===== config.mk =====
export PLATFORM = asap7
export DESIGN_NAME = regfile_write_sequencer_flat
export DESIGN_NICKNAME = d
export VERILOG_FILES = /design/src/rtl/regfile_write_sequencer_if.sv /design/src/rtl/regfile_write_sequencer.sv /design/src/flat_wrapper.sv
export SDC_FILE = /design/constraint.sdc
export NUM_CORES = 1
export LEC_CHECK = 0
export ABC_AREA = 1
export BUFFER_PORTS_ARGS = -buffer_cell BUFx2_ASAP7_75t_R
export CAP_MARGIN = 20
export CORE_MARGIN = 1
export CORE_UTILIZATION = 51
export CORNER = WC
export CTS_CLUSTER_DIAMETER = 20
export DETAILED_ROUTE_END_ITERATION = 8
export PLACE_DENSITY = 0.8
export SLEW_MARGIN = 20
export SYNTH_ARGS = -nofsm -noshare
export SYNTH_HDL_FRONTEND = slang
export SYNTH_SLANG_ARGS = --single-unit

===== constraint.sdc =====
# times in ps, capacitances in fF
create_clock -name CLK -period 361 [get_ports CLK]
set_input_delay 54.15 -clock CLK [delete_from_list [all_inputs] [get_ports CLK]]
set_output_delay 54.15 -clock CLK [all_outputs]
set_load 3 [all_outputs]

===== src/rtl/regfile_write_sequencer_if.sv =====
// Write-port bus of the register-file write sequencer: the two write
// requesters, the memory stall inputs, the registered write port and
// the read-address match flags.
interface regfile_write_sequencer_if #(
  parameter int unsigned ADDR_WIDTH = 3,
  parameter int unsigned DATA_WIDTH = 8
);
  logic                  BUSYWAIT;
  logic                  IBUSYWAIT;

  logic                  A_VALID;
  logic [ADDR_WIDTH-1:0] A_ADDR;
  logic [DATA_WIDTH-1:0] A_DATA;
  logic                  A_READY;

  logic                  M_VALID;
  logic [ADDR_WIDTH-1:0] M_ADDR;
  logic [DATA_WIDTH-1:0] M_DATA;
  logic                  M_READY;

  logic                  WRITE;
  logic [ADDR_WIDTH-1:0] INADDRESS;
  logic [DATA_WIDTH-1:0] IN;
  logic                  INIT_DONE;

  logic [ADDR_WIDTH-1:0] OUT1ADDRESS;
  logic [ADDR_WIDTH-1:0] OUT2ADDRESS;
  logic                  FWD1;
  logic                  FWD2;

  // Requester / pipeline side: drives requests, stalls and read addresses.
  modport master (
    output BUSYWAIT, IBUSYWAIT,
    output A_VALID, A_ADDR, A_DATA,
    output M_VALID, M_ADDR, M_DATA,
    output OUT1ADDRESS, OUT2ADDRESS,
    input  A_READY, M_READY,
    input  WRITE, INADDRESS, IN, INIT_DONE,
    input  FWD1, FWD2
  );

  // Sequencer side: owns the register-file write port.
  modport slave (
    input  BUSYWAIT, IBUSYWAIT,
    input  A_VALID, A_ADDR, A_DATA,
    input  M_VALID, M_ADDR, M_DATA,
    input  OUT1ADDRESS, OUT2ADDRESS,
    output A_READY, M_READY,
    output WRITE, INADDRESS, IN, INIT_DONE,
    output FWD1, FWD2
  );
endinterface


===== src/rtl/regfile_write_sequencer.sv =====
// Owns the single write port of the register file. After reset it sweeps
// every register to INIT_VALUE, then arbitrates between the ALU writeback
// (A, priority) and the load path (M), forcing M through after AGE_LIMIT
// consecutive A wins. Any memory stall freezes all state.
module regfile_write_sequencer #(
  parameter int unsigned DATA_WIDTH = 8,
  parameter int unsigned ADDR_WIDTH = 3,
  parameter int unsigned AGE_LIMIT  = 3,
  parameter int unsigned INIT_VALUE = 0
) (
  input  logic                       CLK,
  input  logic                       RESET,
  regfile_write_sequencer_if.slave   bus
);

  localparam int unsigned AGE_W = (AGE_LIMIT < 1) ? 1 : $clog2(AGE_LIMIT + 1);
  localparam logic [AGE_W-1:0]      AGE_MAX   = AGE_W'(AGE_LIMIT);
  localparam logic [ADDR_WIDTH-1:0] LAST_ADDR = '1;
  localparam logic [DATA_WIDTH-1:0] INIT_DATA = DATA_WIDTH'(INIT_VALUE);

  localparam logic [0:0] ST_INIT = 1'b0;
  localparam logic [0:0] ST_RUN  = 1'b1;

  logic [0:0]            state_q,     state_d;
  logic [ADDR_WIDTH-1:0] init_cnt_q,  init_cnt_d;
  logic [AGE_W-1:0]      age_q,       age_d;
  logic                  write_q,     write_d;
  logic [ADDR_WIDTH-1:0] inaddr_q,    inaddr_d;
  logic [DATA_WIDTH-1:0] in_q,        in_d;
  logic                  init_done_q, init_done_d;

  logic stall;
  logic grant_a;
  logic grant_m;

  // Arbitration: ALU wins unless the load requester has aged out.
  always_comb begin
    stall   = bus.BUSYWAIT | bus.IBUSYWAIT;
    grant_a = 1'b0;
    grant_m = 1'b0;
    if (!stall && (state_q == ST_RUN)) begin
      grant_a = bus.A_VALID && (!bus.M_VALID || (age_q != AGE_MAX));
      grant_m = bus.M_VALID && (!bus.A_VALID || (age_q == AGE_MAX));
    end
  end

  // Next-state: init sweep, then one write per granted request.
  always_comb begin
    // NOTE: every variable gets a hold default first, so paths that do not
    // assign it keep the flop value instead of inferring a latch.
    state_d     = state_q;
    init_cnt_d  = init_cnt_q;
    age_d       = age_q;
    write_d     = write_q;
    inaddr_d    = inaddr_q;
    in_d        = in_q;
    init_done_d = init_done_q;

    if (!stall) begin
      case (state_q)
        ST_INIT: begin
          write_d    = 1'b1;
          inaddr_d   = init_cnt_q;
          in_d       = INIT_DATA;
          init_cnt_d = init_cnt_q + 1'b1;
          if (init_cnt_q == LAST_ADDR) begin
            state_d     = ST_RUN;
            init_done_d = 1'b1;
          end
        end
        ST_RUN: begin
          write_d = grant_a | grant_m;
          if (grant_a) begin
            inaddr_d = bus.A_ADDR;
            in_d     = bus.A_DATA;
          end else if (grant_m) begin
            inaddr_d = bus.M_ADDR;
            in_d     = bus.M_DATA;
          end
          // Age only counts A wins while M is waiting; any M grant or an
          // idle M clears it.
          if (grant_m || !bus.M_VALID) begin
            age_d = '0;
          end else if (grant_a && (age_q != AGE_MAX)) begin
            age_d = age_q + 1'b1;
          end
        end
      endcase
    end
  end

  // State and registered write port, asynchronously reset.
  always_ff @(posedge CLK or posedge RESET) begin
    if (RESET) begin
      state_q     <= ST_INIT;
      init_cnt_q  <= '0;
      age_q       <= '0;
      write_q     <= 1'b0;
      inaddr_q    <= '0;
      in_q        <= '0;
      init_done_q <= 1'b0;
    end else begin
      // NOTE: non-blocking assignments so every flop samples the
      // pre-edge values computed in the combinational block.
      state_q     <= state_d;
      init_cnt_q  <= init_cnt_d;
      age_q       <= age_d;
      write_q     <= write_d;
      inaddr_q    <= inaddr_d;
      in_q        <= in_d;
      init_done_q <= init_done_d;
    end
  end

  assign bus.A_READY   = grant_a;
  assign bus.M_READY   = grant_m;
  assign bus.WRITE     = write_q;
  assign bus.INADDRESS = inaddr_q;
  assign bus.IN        = in_q;
  assign bus.INIT_DONE = init_done_q;

  // Read ports whose address matches the write being presented now.
  assign bus.FWD1 = write_q && (inaddr_q == bus.OUT1ADDRESS);
  assign bus.FWD2 = write_q && (inaddr_q == bus.OUT2ADDRESS);

endmodule


===== src/flat_wrapper.sv =====
// flat-port wrapper written by rule: the top's interface ports become plain ports
module regfile_write_sequencer_flat 
#(
  parameter int unsigned DATA_WIDTH = 8,
  parameter int unsigned ADDR_WIDTH = 3,
  parameter int unsigned AGE_LIMIT  = 3,
  parameter int unsigned INIT_VALUE = 0
)
  (CLK, RESET, bus_BUSYWAIT, bus_IBUSYWAIT, bus_A_VALID, bus_A_ADDR, bus_A_DATA, bus_M_VALID, bus_M_ADDR, bus_M_DATA, bus_OUT1ADDRESS, bus_OUT2ADDRESS, bus_A_READY, bus_M_READY, bus_WRITE, bus_INADDRESS, bus_IN, bus_INIT_DONE, bus_FWD1, bus_FWD2);
  regfile_write_sequencer_if #(.ADDR_WIDTH(ADDR_WIDTH), .DATA_WIDTH(DATA_WIDTH)) bus_i ();
  input  logic CLK;
  input  logic RESET;
  input wire logic [$bits(bus_i.BUSYWAIT)-1:0] bus_BUSYWAIT;
  input wire logic [$bits(bus_i.IBUSYWAIT)-1:0] bus_IBUSYWAIT;
  input wire logic [$bits(bus_i.A_VALID)-1:0] bus_A_VALID;
  input wire logic [$bits(bus_i.A_ADDR)-1:0] bus_A_ADDR;
  input wire logic [$bits(bus_i.A_DATA)-1:0] bus_A_DATA;
  input wire logic [$bits(bus_i.M_VALID)-1:0] bus_M_VALID;
  input wire logic [$bits(bus_i.M_ADDR)-1:0] bus_M_ADDR;
  input wire logic [$bits(bus_i.M_DATA)-1:0] bus_M_DATA;
  input wire logic [$bits(bus_i.OUT1ADDRESS)-1:0] bus_OUT1ADDRESS;
  input wire logic [$bits(bus_i.OUT2ADDRESS)-1:0] bus_OUT2ADDRESS;
  output wire logic [$bits(bus_i.A_READY)-1:0] bus_A_READY;
  output wire logic [$bits(bus_i.M_READY)-1:0] bus_M_READY;
  output wire logic [$bits(bus_i.WRITE)-1:0] bus_WRITE;
  output wire logic [$bits(bus_i.INADDRESS)-1:0] bus_INADDRESS;
  output wire logic [$bits(bus_i.IN)-1:0] bus_IN;
  output wire logic [$bits(bus_i.INIT_DONE)-1:0] bus_INIT_DONE;
  output wire logic [$bits(bus_i.FWD1)-1:0] bus_FWD1;
  output wire logic [$bits(bus_i.FWD2)-1:0] bus_FWD2;
  assign bus_i.BUSYWAIT = bus_BUSYWAIT;
  assign bus_i.IBUSYWAIT = bus_IBUSYWAIT;
  assign bus_i.A_VALID = bus_A_VALID;
  assign bus_i.A_ADDR = bus_A_ADDR;
  assign bus_i.A_DATA = bus_A_DATA;
  assign bus_i.M_VALID = bus_M_VALID;
  assign bus_i.M_ADDR = bus_M_ADDR;
  assign bus_i.M_DATA = bus_M_DATA;
  assign bus_i.OUT1ADDRESS = bus_OUT1ADDRESS;
  assign bus_i.OUT2ADDRESS = bus_OUT2ADDRESS;
  assign bus_A_READY = bus_i.A_READY;
  assign bus_M_READY = bus_i.M_READY;
  assign bus_WRITE = bus_i.WRITE;
  assign bus_INADDRESS = bus_i.INADDRESS;
  assign bus_IN = bus_i.IN;
  assign bus_INIT_DONE = bus_i.INIT_DONE;
  assign bus_FWD1 = bus_i.FWD1;
  assign bus_FWD2 = bus_i.FWD2;
  regfile_write_sequencer #(.DATA_WIDTH(DATA_WIDTH), .ADDR_WIDTH(ADDR_WIDTH), .AGE_LIMIT(AGE_LIMIT), .INIT_VALUE(INIT_VALUE)) u_core (.CLK(CLK), .RESET(RESET), .bus(bus_i));
endmodule

==> results of run 1 <==
-- placed cells by master (no fill, tap or decap), types with 3 or more instances in the layout --
cell         Yosys  final
AND2x2           3      3
AND2x4           8      8
AND3x1          10     10
AO21x1           6      6
AOI21x1         21     21
BUFx2            1     66
BUFx3            1      4
BUFx6f           2      5
DFFASRHQNx1     19     19
INVx1           22     21
NAND2x1          5      5
NOR2x1           6      6
OAI21x1          3      3
TIEHIx1          1     19
XOR2x2           8      8
-- power by group --
part / total [W] / switching [W] / leakage, nW / internal, W
logic: 0.000145 / 0.0000711 / 216 / 0.0000739
registers: 0.0000921 / 0.0000169 / 48.3 / 0.0000752
clock network: 0.0000313 / 0.0000155 / 7.07 / 0.0000158
total: 0.000269 / 0.000103 / 272 / 0.000165
-- through the flow --
stage	std cells	hold WS [ps]	TNS (ps)	utilization	cell area, um^2
finish	268	7.17	-43.2	0.740	26.6
global route	268	4.27	-91.4	0.740	26.6
CTS	257	7.13	-144	0.709	25.5
detailed placement	246	92.2	0	0.680	24.4
global placement	246	91.6	0	0.680	24.4
floorplan	153	63.4	0	-	19.9
-- cells in the mapped netlist --
library cell and instances:
BUFx6f 2, AND4x1 2, TIEHIx1 1, NOR2x2 2, OAI22x1 1, AOI21x1 21
INVx3 1, NAND3x1 2, INVx2 1, NAND2x2 1, NOR3x2 1, OAI21x1 3
INVx4 1, XOR2x2 8, BUFx12f 1, NAND2x1 5, NOR2x1 6, BUFx2 1
AO31x2 1, OR3x1 2, INVx1 22, DFFASRHQNx1 19, OA21x2 1, AND2x2 3
AO21x1 6, AND3x1 10, BUFx3 1, AND2x4 8, OR2x2 1, OA211x2 1
-- worst paths after layout --
kind                       slack (ps)                               end
setup / recovery                  -12                          bus_FWD2
hold / removal                      7      u_core.bus.IN[3]$_DFFE_PP0P_
setup reg to reg                   11      u_core.bus.IN[0]$_DFFE_PP0P_
hold reg to reg                    90  u_core.init_cnt_q[1]$_DFFE_PP0P_
max in group asynchronous         228        u_core.state_q$_DFFE_PP0N_
min in group asynchronous          18      u_core.bus.IN[6]$_DFFE_PP0P_
-- registers in the layout (all words and copies together), names as in the netlist --
name	flops
u_core.state_q	1
u_core.bus.IN	8
u_core.age_q	2
u_core.init_cnt_q	3
u_core.bus.INIT_DONE	1
u_core.bus.INADDRESS	3
u_core.bus.WRITE	1
-- cells by family (layout without fill, tap and decap cells) --
| group | count (synthesis) | after routing |
|---|---|---|
| and+or+nand+nor | 43 | 43 |
| AOI/OAI and AO/OA | 34 | 34 |
| buffers and inverters | 30 | 101 |
| DFF | 19 | 19 |
| xor gates and xnor gates | 8 | 8 |
| other | 1 | 19 |
-- worst register-to-register path: stages, from the launching register on --
cell         delay (ps)
DFFASRHQNx1         112
NOR2x2               28
AOI21x1              33
BUFx2                61
AND3x1               53
AOI21x1              18
AOI21x1              19
-- layer usage --
metal | track usage | vias up | part of all wire
M4 | 0.0281 | 29 | 0.097
M3 | 0.153 | 92 | 0.49
M2 | 0.142 | 758 | 0.34
M5 | 0.0419 | 0 | 0.069
M7 | 0 | - | 0
M6 | 0 | 0 | 0
M1 | - | 587 | -
-- what timing repair did --
| action | in CTS | in global routing |
|---|---|---|
| setup endpoints to repair | 4 | 15 |
| gates resized for setup | 5 | 2 |
| endpoints found under the hold margin | 0 | 5 |
| setup buffers | 7 | 8 |
| pin swaps | 7 | 6 |
| cloned | 0 | 0 |
| hold buffers | 0 | 1 |
-- cell type report --
class                           instances  area [um^2]  share of cell area
Clock buffer                            4        0.423              0.0159
Multi-Input combinational cell         85         9.99               0.376
Tie cell                               19        0.831              0.0313
Timing Repair Buffer                   72         5.67               0.213
Tap cell                               44         1.28              0.0482
Inverter                               25         1.20              0.0450
Sequential cell                        19         7.20               0.271
==> flow_summary_export.csv, run 1 <==
group,metric,value,unit
status,outcome,"complete, but fails checks",
status,violations,"negative setup slack",
drt,drt-total-wl,390,um
global_routing,grt_max_degree,20,
setup_path,arrival,319,ps
placement,pre_cts_ws,6.59,ps
setup_path,path_max_fanout,3,
setup_path,r2r-start,"u_core.age_q[0]$_DFFE_PP0P_",
timing,hold_viol_final,0,
timing,fin_skew,6.63,ps
drt,drc,0,
floorplanning,rows,22,
final_layout,nets,259,
setup_path,slowest_delay,115,ps
floorplanning,die_w,8.12,um
drt,routedWlPerCell,1.46,um
logic_synthesis,ys_seq_area_frac,0.377,
setup_path,end_kind,"output port",
setup_path,worst_r2r_path_depth,6,
drt,m4_wirelength,38,um
setup_path,path_depth,3,
floorplanning,start_util,0.532,
power,ir_worst_vdd,0.00368,V
flow_run,max-cap-violations,0,
cts,cts_buffer_depth,2,
logic_synthesis,synth_comb_area_leader,"simple AND/OR/NAND/NOR gates",
setup_path,critPathLaunchType,"register",
cts,cts_htree_levels,1,
timing,drv_slew,0,
power,p_leak,272,nW
cts,cts_tree,"built",
logic_synthesis,synthTopCellsByArea,"DFFASRHQNx1, AOI21x1, XOR2x2",
setup_path,cp_slowest_cell,"DFFASRHQNx1",
logic_synthesis,avgSynthCellArea,0.142,um^2
setup_path,worst-setup-path-type,"register to output port",
floorplanning,io_pins,51,
logic_synthesis,synth_top_area_cell,"DFFASRHQNx1",
drt,wl_m2,133,um
floorplanning,fp.dieArea,66.0,um^2
global_routing,first_global_vias,1467,
timing,period_minus_slack,373,ps
min_path,hp-start,"bus_M_DATA[3]",
power,power_density,10100,nW/um^2
logic_synthesis,yosysTopAreaCellShare,0.377,
final_layout,drive_above_1_share,0.478,
global_routing,overflow,0,
logic_synthesis,synthAdderAreaFrac,0,
drt,vias,1466,
cts,cts-buffers-inserted,3,
global_routing,grt_usage,0.0745,
timing,setup_viol,4,
logic_synthesis,ys.warnings.count,1,
final_layout,n_fill_cell,186,
logic_synthesis,synthCells,135,
drt,ant_nets,0,
setup_path,required,307,ps
timing,fmax,2680,MHz
logic_synthesis,ys_types,30,
logic_synthesis,synth_xor_area_frac,0.0671,
floorplanning,fp.dieH,8.12,um
final_layout,n_antenna_cell,0,
timing,max_slew_margin,0.733,
logic_synthesis,netlist_area,19.1,um^2
logic_synthesis,synth-seq-cells,19,
min_path,min_delay_path_depth,3,
cts,numClockSinks,19,
setup_path,crit_start,"u_core.bus.INADDRESS[2]$_DFFE_PP0P_",
timing,worst_slack,-12.1,ps
setup_path,crit_chain,"XOR2x2 > AND4x1 > BUFx3",
placement,dp_hpwl,314,um
min_path,hold_path.class,"input pin to register",
logic_synthesis,yosys.area_share.simple,0.250,
timing,rsz0062_at_grt,"true",
timing,tightest_slew,85.5,ps
global_routing,grt_pass1_wl,626,um
final_layout,area_delta_synth_final,39.0,%
cts,cts_root_buffer,"BUFx2",
setup_path,crit_family,"flip-flops",
drt,vias_per_cell,5.47,
cts,clkSlewWorstSetupHoldPaths,53,ps
placement,gp_congestion,0.521,
drt,route.m3.wl,191,um
drt,drt_iter0_markers,20,
drt,drtPass1Iterations,2,
cts,insertion_delay,69,ps
timing,post-route-period-util,1.03,
floorplanning,core-area,35.9,um^2
logic_synthesis,synth_compound_area_frac,0.205,
power,power,0.000269,W
placement,port_buffers,50,
setup_path,critical_path_buf_inv_count,1,
(Power assumes the default switching activity.)
==> inputs of run 2 (changes only) <==
Settings changed: BUFFER_PORTS_ARGS -buffer_cell BUFx2_ASAP7_75t_R to -buffer_cell BUFx4_ASAP7_75t_R.
==> run 2 against run 1 <==
Compared with the run above:
- the run still ends with negative setup slack unresolved
- setup slack better by 0.73 ps
- final area is 4.6% higher
- sequential power is 0.7% higher
- via count is 2.0% higher
- final cell count is 0.75% lower
- routed wire length is 0.26% higher
- sequential cell count stayed put
- critical endpoint is now bus_FWD1
- largest power group unchanged
==> flow_summary_export.csv, run 2 (synthesis gave the netlist of run 1 again) <==
group,metric,value,unit
status,outcome,"complete, but fails checks",
status,violations,"negative setup slack",
floorplanning,fp.dieH,8.12,um
drt,drtPass1Iterations,2,
timing,tightest_slew,110,ps
setup_path,critical_path_buf_inv_count,1,
placement,gp_congestion,0.488,
timing,drv_slew,0,
drt,drc,0,
flow_run,max-cap-violations,0,
final_layout,final_common_cell,"BUFx4",
drt,route.m3.wl,197,um
power,clkPwrFrac,0.085,
timing,post-route-period-util,1.03,
power,ir_worst_vdd,0.00340,V
timing,fmax,2690,MHz
placement,dp_hpwl,321,um
global_routing,grt_pass1_wl,652,um
cts,insertion_delay,66,ps
power,power_density,9770,nW/um^2
floorplanning,fp.dieArea,66.0,um^2
placement,pre_cts_ws,6.30,ps
setup_path,path_depth,3,
drt,ant_nets,0,
timing,max_slew_margin,0.658,
setup_path,arrival,318,ps
floorplanning,core-area,35.9,um^2
setup_path,r2r_setup_slack,11,ps
cts,cts_root_buffer,"BUFx2",
power,comb_power_share,0.574,
drt,m4_wirelength,35,um
setup_path,rr_endpoint,"u_core.bus.IN[6]$_DFFE_PP0P_",
cts,numClockSinks,19,
timing,hold_viol_final,0,
setup_path,critPathLaunchType,"register",
final_layout,n_fill_cell,183,
setup_path,required,307,ps
cts,cts_buffer_depth,2,
setup_path,r2r-start,"u_core.state_q$_DFFE_PP0N_",
setup_path,worst-setup-path-type,"register to output port",
setup_path,slowest_delay,116,ps
final_layout,area_delta_synth_final,45.4,%
floorplanning,io_pins,51,
placement,port_buffers,50,
drt,top_layer,"M5",
power,internal_power,0.000169,W
global_routing,first_global_vias,1436,
power,swShare,0.377,
power,power_switching,0.000103,W
setup_path,worst_r2r_path_depth,6,
floorplanning,die_w,8.12,um
final_layout,nets,257,
final_layout,multi_input_area,9.99,um^2
drt,drt_iter0_markers,63,
drt,drt-total-wl,391,um
final_layout,final_cell_mix,"BUFx4, INVx1, AOI21x1",
setup_path,end_kind,"output port",
global_routing,grt_max_degree,20,
global_routing,overflow,0,
cts,clkSlewWorstSetupHoldPaths,48,ps
timing,setup_viol,3,
final_layout,utilization,0.774,
drt,routedWlPerCell,1.47,um
setup_path,crit_chain,"XOR2x2 > AND4x1 > BUFx6f",
timing,fin_skew,5.58,ps
cts,cts-buffers-inserted,3,
final_layout,drive_above_1_share,0.473,
timing,period_minus_slack,372,ps
cts,ctsHoldBuffers,0,
final_layout,seq_area,7.20,um^2
power,pwr-share-seq,0.341,
drt,wl_m2,137,um
setup_path,crit_start,"u_core.bus.INADDRESS[0]$_DFFE_PP0P_",
cts,cts_tree,"built",
drt,vias,1496,
timing,worst_slack,-11.3,ps
global_routing,grt_usage,0.0769,
setup_path,cp_slowest_cell,"DFFASRHQNx1",
setup_path,worstSetupEndpoint,"bus_FWD1",
setup_path,crit_family,"flip-flops",
final_layout,fin_cells,266,
final_layout,n_antenna_cell,0,
timing,rsz0062_at_grt,"true",
drt,vias_per_cell,5.62,
cts,cts_htree_levels,1,
floorplanning,rows,22,
min_path,hold_path.class,"input pin to async pin",
power,p_leak,308,nW
placement,dp.cells,247,
final_layout,largest_reg_flops,8,
setup_path,path_max_fanout,3,
floorplanning,start_util,0.532,
-- run 2: power groups by stage --
stage / clock, W / combinational, W / sequential [W]
CTS: 0.0000232 / 0.000155 / 0.0000928
global placement: 0 / 0.000143 / 0.0000952
global route: 0.0000247 / 0.000163 / 0.0000939
detailed placement: 0 / 0.000144 / 0.0000959
finish: 0.0000230 / 0.000156 / 0.0000927
floorplan: 0 / 0.000108 / 0.0000922
-- run 2: layout make-up --
type | count | area share
tie cells | 19 | 0.0299
well taps | 44 | 0.0461
multi-input cells | 85 | 0.359
flip-flops and latches | 19 | 0.259
repair buffers | 70 | 0.253
inverters | 25 | 0.0430
clock buffers | 4 | 0.0105
-- run 2: worst reg2reg max path: cells and delay by family (launching register included) --
kind | cells | stage delay, ps
DFF | 1 | 115
buffers and inverters | 3 | 108
AOI/OAI and AO/OA | 2 | 70
and+or+nand+nor | 1 | 30
-- run 2: worst min path at each step --
stage,end,depth (start not counted)
floorplan,u_core.bus.IN[0]$_DFFE_PP0P_,2
global placement,u_core.init_cnt_q[1]$_DFFE_PP0P_,1
detailed placement,u_core.init_cnt_q[1]$_DFFE_PP0P_,1
CTS,u_core.bus.IN[6]$_DFFE_PP0P_,3
global route,u_core.bus.WRITE$_DFFE_PP0N_,2
finish,u_core.bus.INIT_DONE$_DFFE_PP0P_,2
-- run 2: stage by stage --
| step | power [W] | area [um^2] | hold WS [ps] | TNS [ps] |
|---|---|---|---|---|
| 2_1_floorplan | 0.000200 | 19.9 | 63.4 | 0 |
| 3_3_place_gp | 0.000238 | 26.0 | 92.0 | 0 |
| 3_5_place_dp | 0.000240 | 26.0 | 94.8 | 0 |
| 4_1_cts | 0.000271 | 27.1 | 21.3 | -65.4 |
| 5_1_grt | 0.000281 | 27.8 | 12.6 | -65.4 |
| 6_report | 0.000272 | 27.8 | 13.9 | -25.6 |
-- run 2: routing by layer --
| metal | vias to the layer above | GRT usage |
|---|---|---|
| M3 | 110 | 0.155 |
| M7 | - | 0 |
| M6 | 0 | 0 |
| M1 | 583 | - |
| M5 | 0 | 0.0321 |
| M4 | 28 | 0.0218 |
| M2 | 775 | 0.166 |
-- run 2: what timing repair did --
action                     4_1_cts  5_1_grt
setup buffers                    8        5
pin swaps                       10        4
setup endpoints to repair        4       15
gates resized for setup         10        3
==> inputs of run 3 (changes only) <==
Settings changed: ABC_CLOCK_PERIOD_IN_PS from default to 361, SKIP_CTS_REPAIR_TIMING from default to 1.
==> run 3 against run 2 <==
Compared with the run above:
- the flow still finishes with violations (negative setup slack)
- clock skew up 0.089 ps
- clock power about the same
- core utilization increased by 0.49 points
- final area up 0.63%
- sequential power increased by 0.6%
- setup slack got worse by 16 ps
- critical path depth unchanged
- critical path type unchanged
- largest cell class unchanged
- largest power group unchanged
==> flow_summary_export.csv, run 3 (synthesis gave the netlist of run 1 again) <==
group,metric,value,unit
timing,max_slew_margin,0.657,
setup_path,path_max_fanout,5,
power,p_leak,311,nW
placement,dp.cells,247,
setup_path,crit_chain,"NOR3x2 > OA211x2 > BUFx6f",
placement,port_buffers,50,
timing,tightest_slew,110,ps
setup_path,cp_slowest_cell,"DFFASRHQNx1",
cts,numClockSinks,19,
flow_run,max-cap-violations,0,
placement,placed_cell_area,26.0,um^2
power,power_density,9760,nW/um^2
floorplanning,core-area,35.9,um^2
final_layout,final_area,28.0,um^2
power,comb_power_share,0.575,
global_routing,grt_max_degree,20,
setup_path,slowest_delay,119,ps
timing,fmax,2580,MHz
setup_path,rr_endpoint,"u_core.bus.IN[7]$_DFFE_PP0P_",
drt,drt-total-wl,389,um
min_path,hold_path.class,"input pin to async pin",
global_routing,m3_usage,0.144,
final_layout,area_delta_synth_final,46.3,%
drt,ant_nets,0,
timing,fin_skew,5.67,ps
setup_path,critPathLaunchType,"register",
drt,drtPass1Iterations,2,
global_routing,grt_pass1_wl,628,um
power,swShare,0.375,
global_routing,overflow,0,
cts,cts-buffers-inserted,3,
final_layout,n_antenna_cell,0,
final_layout,largest_reg_flops,8,
cts,cts_root_buffer,"BUFx2",
drt,drc,0,
final_layout,n_fill_cell,193,
setup_path,end_kind,"output port",
timing,hold_viol_final,0,
floorplanning,fp.dieArea,66.0,um^2
final_layout,fin_cells,268,
global_routing,busiest_layer,"M2",
placement,dp_hpwl,321,um
cts,cts_tree,"built",
power,power_switching,0.000103,W
setup_path,r2r-start,"u_core.state_q$_DFFE_PP0N_",
global_routing,use_m4,0.0218,
cts,cts_htree_levels,1,
power,pwr-share-seq,0.342,
floorplanning,fp.dieH,8.12,um
setup_path,r2r_setup_slack,7,ps
power,ir_worst_vdd,0.00336,V
power,clkPwrFrac,0.084,
final_layout,final_common_cell,"BUFx4",
global_routing,grt_usage,0.0736,
drt,vias_per_cell,5.57,
global_routing,first_global_vias,1397,
timing,post-route-period-util,1.07,
final_layout,multi_input_area,9.99,um^2
status,violations,"negative setup slack",
status,outcome,"complete, but fails checks",
setup_path,worst_r2r_path_depth,6,
power,internal_power,0.000170,W
cts,cts_buffer_depth,2,
timing,rsz0062_at_grt,"true",
cts,insertion_delay,66,ps
timing,setup_viol,4,
timing,drv_slew,0,
timing,period_minus_slack,388,ps
final_layout,final_cell_mix,"BUFx4, INVx1, AOI21x1",
floorplanning,io_pins,51,
placement,gp_congestion,0.488,
global_routing,m2_usage,0.162,
floorplanning,start_util,0.532,
setup_path,worst-setup-path-type,"register to output port",
drt,drt_iter0_markers,39,
final_layout,drive_above_1_share,0.478,
final_layout,nets,259,
power,power,0.000273,W
setup_path,arrival,334,ps
final_layout,seq_area,7.20,um^2
drt,routedWlPerCell,1.45,um
cts,clkSlewWorstSetupHoldPaths,47,ps
drt,vias,1493,
setup_path,required,307,ps
floorplanning,die_w,8.12,um
floorplanning,rows,22,
timing,worst_slack,-26.9,ps
==> run 3: cell types whose count changed in the layout (fill, tap and decap cells not counted), sizes merged <==
cell  previous run  this run
BUF             74        76
==> run 3: worst max-delay path by stage <==
stage / startpoint / to / slack (ps) / depth (start not counted)
global placement: u_core.state_q$_DFFE_PP0N_ / bus_M_READY / 13 / 3
CTS: u_core.state_q$_DFFE_PP0N_ / bus_M_READY / -76 / 3
finish: u_core.state_q$_DFFE_PP0N_ / bus_M_READY / -27 / 3
detailed placement: u_core.state_q$_DFFE_PP0N_ / u_core.bus.IN[7]$_DFFE_PP0P_ / 6 / 5
floorplan: u_core.state_q$_DFFE_PP0N_ / bus_M_READY / 32 / 5
global route: u_core.state_q$_DFFE_PP0N_ / bus_M_READY / -37 / 3
==> run 3: through the flow <==
step	setup TNS, ps	util	hold WS (ps)	setup slack [ps]
floorplan	0	-	63.4	32.3
global placement	0	0.722	92.0	12.7
detailed placement	0	0.722	94.8	6.30
CTS	-206	0.731	21.3	-76.0
global route	-142	0.779	13.4	-36.9
finish	-77.9	0.779	14.6	-26.9
==> run 3: cell type report <==
type	instances	area share
clock buffers	4	0.0104
multi-input cells	85	0.357
tie cells	19	0.0297
inverters	25	0.0427
repair buffers	72	0.257
flip-flops and latches	19	0.257
well taps	44	0.0458
==> run 3: power groups by stage <==
stage / registers (W) / clock network [W] / logic (W)
finish: 0.0000933 / 0.0000228 / 0.000157
global placement: 0.0000952 / 0 / 0.000143
global route: 0.0000947 / 0.0000245 / 0.000164
floorplan: 0.0000922 / 0 / 0.000108
CTS: 0.0000944 / 0.0000232 / 0.000145
detailed placement: 0.0000959 / 0 / 0.000144
==> run 3: per-layer routing <==
metal / part of all wire / wire (um)
M7: 0 / 0
M6: 0 / 0
M5: 0.054 / 21
M4: 0.082 / 32
M3: 0.51 / 198
M2: 0.35 / 137
==> run 3: worst max-delay path: cells and delay by family, from the launching register on <==
kind                   cells  cell delay (ps)
AOI/OAI and AO/OA          1               69
DFF                        1              119
buffers and inverters      1               30
and+or+nand+nor            1               48
